===== src/rtl/alu_control.sv =====
// alu_control: registered ALU operation decoder with one cycle of latency.
// The class code comes from main control (aluop_in). Within a class, funct7
// and funct3 are taken from the instruction. The opcode field never takes part
// in decoding.
// Optional build macro: ALU_CONTROL_MULDIV_EN. When it is defined, R-type
// funct7=0000001 decodes to MUL/DIV. When it is not defined, that funct7 is
// reported as illegal.
module alu_control (
  input  logic        clk,
  input  logic        rst_n,
  input  logic        in_valid,
  input  logic [31:0] instruction,
  input  logic [2:0]  aluop_in,
  output logic [2:0]  aluop,
  output logic        out_valid,
  output logic        illegal
);

  localparam logic [2:0] OP_ADD = 3'b000;
  localparam logic [2:0] OP_SUB = 3'b001;
`ifdef ALU_CONTROL_MULDIV_EN
  localparam logic [2:0] OP_MUL = 3'b010;
  localparam logic [2:0] OP_DIV = 3'b011;
`endif
  localparam logic [2:0] OP_AND = 3'b100;
  localparam logic [2:0] OP_OR  = 3'b101;
  localparam logic [2:0] OP_XOR = 3'b110;
  localparam logic [2:0] OP_SLT = 3'b111;

  localparam logic [2:0] CLS_R   = 3'b000;
  localparam logic [2:0] CLS_I   = 3'b001;
  localparam logic [2:0] CLS_MEM = 3'b010;
  localparam logic [2:0] CLS_BR  = 3'b011;

  localparam logic [6:0] F7_BASE   = 7'b0000000;
  localparam logic [6:0] F7_ALT    = 7'b0100000;
  localparam logic [6:0] F7_MULDIV = 7'b0000001;

  // Decode results are packed as {illegal, op}. An illegal combination
  // always drives ADD, so no input value can leave the op undefined.
  localparam logic [3:0] DEC_ILLEGAL = {1'b1, OP_ADD};

  logic [6:0] funct7_p0;
  logic [2:0] funct3_p0;
  logic [2:0] op_p0;
  logic       ill_p0;

  logic [2:0] aluop_p1;
  logic       ill_p1;
  logic       vld_p1;

  // The register-index and opcode fields are intentionally not part of the decode.
  logic       unused_instr_bits;
  assign unused_instr_bits = ^{instruction[24:15], instruction[11:0]};

  function automatic logic [3:0] legal(input logic [2:0] op);
    return {1'b0, op};
  endfunction

  function automatic logic [3:0] decode_r(input logic [6:0] f7, input logic [2:0] f3);
    logic [3:0] res;
    res = DEC_ILLEGAL;
    case (f7)
      F7_BASE: begin
        case (f3)
          3'b000:  res = legal(OP_ADD);
          3'b111:  res = legal(OP_AND);
          3'b110:  res = legal(OP_OR);
          3'b100:  res = legal(OP_XOR);
          3'b010:  res = legal(OP_SLT);
          default: res = DEC_ILLEGAL;
        endcase
      end
      F7_ALT: begin
        if (f3 == 3'b000) res = legal(OP_SUB);
      end
      F7_MULDIV: begin
`ifdef ALU_CONTROL_MULDIV_EN
        if (f3 == 3'b000)      res = legal(OP_MUL);
        else if (f3 == 3'b100) res = legal(OP_DIV);
`else
        res = DEC_ILLEGAL;
`endif
      end
      default: res = DEC_ILLEGAL;
    endcase
    return res;
  endfunction

  // I-type arithmetic has no SUB or MUL/DIV, so funct7 is ignored here.
  function automatic logic [3:0] decode_i(input logic [2:0] f3);
    logic [3:0] res;
    case (f3)
      3'b000:  res = legal(OP_ADD);
      3'b111:  res = legal(OP_AND);
      3'b110:  res = legal(OP_OR);
      3'b100:  res = legal(OP_XOR);
      3'b010:  res = legal(OP_SLT);
      default: res = DEC_ILLEGAL;
    endcase
    return res;
  endfunction

  function automatic logic [3:0] decode(input logic [2:0] cls, input logic [6:0] f7,
                                        input logic [2:0] f3);
    logic [3:0] res;
    case (cls)
      CLS_R:   res = decode_r(f7, f3);
      CLS_I:   res = decode_i(f3);
      CLS_MEM: res = legal(OP_ADD);
      CLS_BR:  res = legal(OP_SUB);
      default: res = DEC_ILLEGAL;
    endcase
    return res;
  endfunction

  // Stage p0: combinational field extraction and decode
  always_comb begin
    funct7_p0         = instruction[31:25];
    funct3_p0         = instruction[14:12];
    {ill_p0, op_p0}   = decode(aluop_in, funct7_p0, funct3_p0);
  end

  // Stage p1: register result; hold op/illegal across idle cycles, pulse valid
  always_ff @(posedge clk or negedge rst_n) begin
    if (!rst_n) begin
      aluop_p1 <= OP_ADD;
      ill_p1   <= 1'b0;
      vld_p1   <= 1'b0;
    end else begin
      vld_p1 <= in_valid;
      if (in_valid) begin
        aluop_p1 <= op_p0;
        ill_p1   <= ill_p0;
      end
    end
  end

  assign aluop     = aluop_p1;
  assign illegal   = ill_p1;
  assign out_valid = vld_p1;

endmodule


===== config.mk =====
export PLATFORM = ihp-sg13g2
export DESIGN_NAME = alu_control
export DESIGN_NICKNAME = d
export VERILOG_FILES = /design/src/rtl/alu_control.sv
export SDC_FILE = /design/constraint.sdc
export NUM_CORES = 1
export LEC_CHECK = 0
export ABC_AREA = 1
export BUFFER_PORTS_ARGS = -buffer_cell sg13g2_buf_2
export CORE_AREA = 18 18 81 84
export CTS_CLUSTER_SIZE = 6
export DETAILED_ROUTE_END_ITERATION = 16
export DIE_AREA = 0 0 99 102
export GPL_ROUTABILITY_DRIVEN = 0
export PLACE_DENSITY = 0.51
export RECOVER_POWER = 50
export SETUP_SLACK_MARGIN = 0.3
export SLEW_MARGIN = 30
export SYNTH_ARGS = -nofsm -noshare
export SYNTH_HDL_FRONTEND = slang
export SYNTH_SLANG_ARGS = --single-unit

===== constraint.sdc =====
create_clock -name clk -period 0.8 [get_ports clk]
set_clock_uncertainty 0.1 [all_clocks]
set_input_delay 0.04 -clock clk [delete_from_list [all_inputs] [get_ports clk]]
set_output_delay 0.04 -clock clk [all_outputs]
set_load 0.01 [all_outputs]

==> impl_metrics.ini <==
[logic_synthesis]
ys_seq_area_frac = 0.3668
synth.top_cell.area_share = 0.3668
synth_area_um2 = 667.7
synth_area_leaders = dfrbpq_1 (37%), nand2_1 (14%), nor2_2 (6.5%)
synth_nets = 91
synth_common_cells = nand2_1 (13), dfrbpq_1 (5), inv_1 (5)
avgSynthCellArea_um2 = 12.60
synth_flop_cell = dfrbpq_1
synth.distinct_cells = 17
ys.warnings.count = 1
syn_inst = 53
yosys.area.top_type = dfrbpq_1
synth_seq_cells = 5
yosysMostFrequentCell = nand2_1

[finish]
final_nets = 121
n_antenna_cell = 0
multi_input_area_um2 = 406.4
fin_cells = 82
layout-drive-gt1-share = 0.5000
regArea_um2 = 246.8
nFillCells = 293
area_growth_pct = 63.86

[die]
core-area_mm2 = 0.004010
die_w_um = 99
row_count = 17
fp.dieArea_mm2 = 0.01010
taps = 0
ios = 43
start_util = 0.1665
die_y_um = 102

[run]
drv_cap = 0

[detailed_routing]
vias_per_cell = 4.902
metal2Wirelength_um = 852
drt_pass1_iterations = 3
final_antenna_net_count = 0
dr_wl_metal3_um = 731
drcViolationCount = 0
dr_total_vias = 402
first_iter_violations = 18
wl_per_cell_um = 19.49
wirelength_um = 1598
metal4_length_um = 13

[global_route]
grt_overflow = 0
grt.total_usage = 0.02263
antenna_found_initial = 0
grt_first_pass_wirelength_um = 2440
grt_max_degree = 9
grt_pass1_vias = 414

[placement]
io_buffers = 20
dp_hpwl_um = 1287
place_inst = 73

[worst_setup_path]
worstSetupPathType = in -> reg
path_max_fanout = 3
start_kind = input port
cp.arrival_ps = 530
required_ps = 720
cp-end-kind = flip-flop

[timing]
max-slew-margin-rel = 0.9448
min_period_over_period = 0.7544
timing.final.crit_period_ps = 603.5
setup_tns_ps = 0
hold_viol = 1
tightest_slew_ps = 138.5
setup_viol = 0
slew_viol_final = 0
rsz0062_at_grt = yes
whs_ps = -28.16
fmax_ghz = 1.657
drv_fanout = 0

[cts]
cts.path.max_buffers = 2
cts_buffers = 3
clkSinkCount = 5
cts_root_buffer = buf_2
clk_latency_ps = 140
h-tree-depth = 1
cts.clk_slew.worst_paths_ps = 40
cts_tree = built

[outcome]
outcome = finished with violations
violations = hold timing

[power]
power_density_mw_per_mm2 = 587.5
ir_worst_vdd_mv = 2.072
p_leak_nw = 187.3

[worst_hold_path]
hold_class = in -> reg
-- final timing paths --
check / cells past startpoint / from / slack (ps) / to
max reg2reg: 2 / aluop[1] / 280 / aluop[1]
min: 1 / in_valid / -30 / out_valid
min in group asynchronous: 1 / rst_n / 60 / illegal
max: 8 / instruction[31] / 200 / aluop[0]
min reg2reg: 2 / aluop[1] / 200 / aluop[1]
max in group asynchronous: 1 / rst_n / 520 / aluop[2]
-- cell usage in the layout, fill, tap and decap left out --
cell,count
nand3_1,3
nor2b_1,1
nor2_2,4
dfrbpq_1,4
a21oi_1,2
nand2_2,8
nor2b_2,2
nor3_1,1
buf_1,7
nor3_2,1
dfrbpq_2,1
buf_16,3
nor2_1,3
inv_2,2
nand2_1,8
and3_1,1
o21ai_1,2
buf_8,3
inv_1,6
buf_2,15
nand3b_1,1
nand2b_1,2
a21oi_2,2
-- registers in the layout, indices dropped and copies added (netlist names) --
signal / flops
out_valid: 1
aluop: 3
illegal: 1
-- critical path: stages --
cell and delay [ps]:
buf_16 60, nor2_2 70, nand2_2 60, nor2b_2 70, nand2_2 60, nand2_2 50
nand2b_1 70, a21oi_2 50
-- repair_timing --
| item | CTS | global route |
|---|---|---|
| resized for setup | 7 | 9 |
| setup endpoints to repair | 9 | 9 |
| pin swaps | 9 | 6 |
| setup buffers | 3 | 2 |
| hold endpoints to repair | 2 | 2 |
-- per-layer routing --
metal   part of all wire  global-route usage  up-vias
Metal5                 0                   0        -
Metal4            0.0081                   0        0
Metal3              0.46             0.03753        2
Metal2              0.53             0.05454      172
Metal1                 -                   -      228
-- power breakdown --
part / internal [mW] / total (mW) / switching [mW]
combinational: 0.0885 / 0.141 / 0.0529
sequential: 0.352 / 0.358 / 0.00591
clock: 0.0773 / 0.143 / 0.0658
total: 0.518 / 0.643 / 0.125
-- per-stage QoR --
stage / cell area, µm² / hold slack (ps) / setup WS [ps] / utilization / power [mW]
floorplan: 671.3 / -27.77 / 164.1 / - / 0.4038
global placement: 852.8 / 90.91 / 30.84 / 0.2127 / 0.4571
detailed placement: 852.8 / 90.69 / 22.70 / 0.2127 / 0.4587
CTS: 1005 / -63.53 / 200.3 / 0.2507 / 0.6243
global route: 1094 / -22.55 / 165.1 / 0.2729 / 0.6730
finish: 1094 / -28.16 / 196.5 / 0.2729 / 0.6428
-- layout make-up --
| cell class | count | area share |
|---|---|---|
| multi-input cells | 41 | 0.3715 |
| repair buffers | 25 | 0.3350 |
| flip-flops and latches | 5 | 0.2255 |
| inverters | 7 | 0.03814 |
| clock buffers | 3 | 0.02488 |
| clock inverters | 1 | 0.004975 |
-- logic make-up after synthesis --
| group | after synthesis | synth area share |
|---|---|---|
| DFF | 5 | 0.3668 |
| buffers and inverters | 7 | 0.06250 |
| AOI/OAI and AO/OA | 6 | 0.09783 |
| and+or+nand+nor | 35 | 0.4728 |
Note: power is estimated with default switching activity, not from simulation.
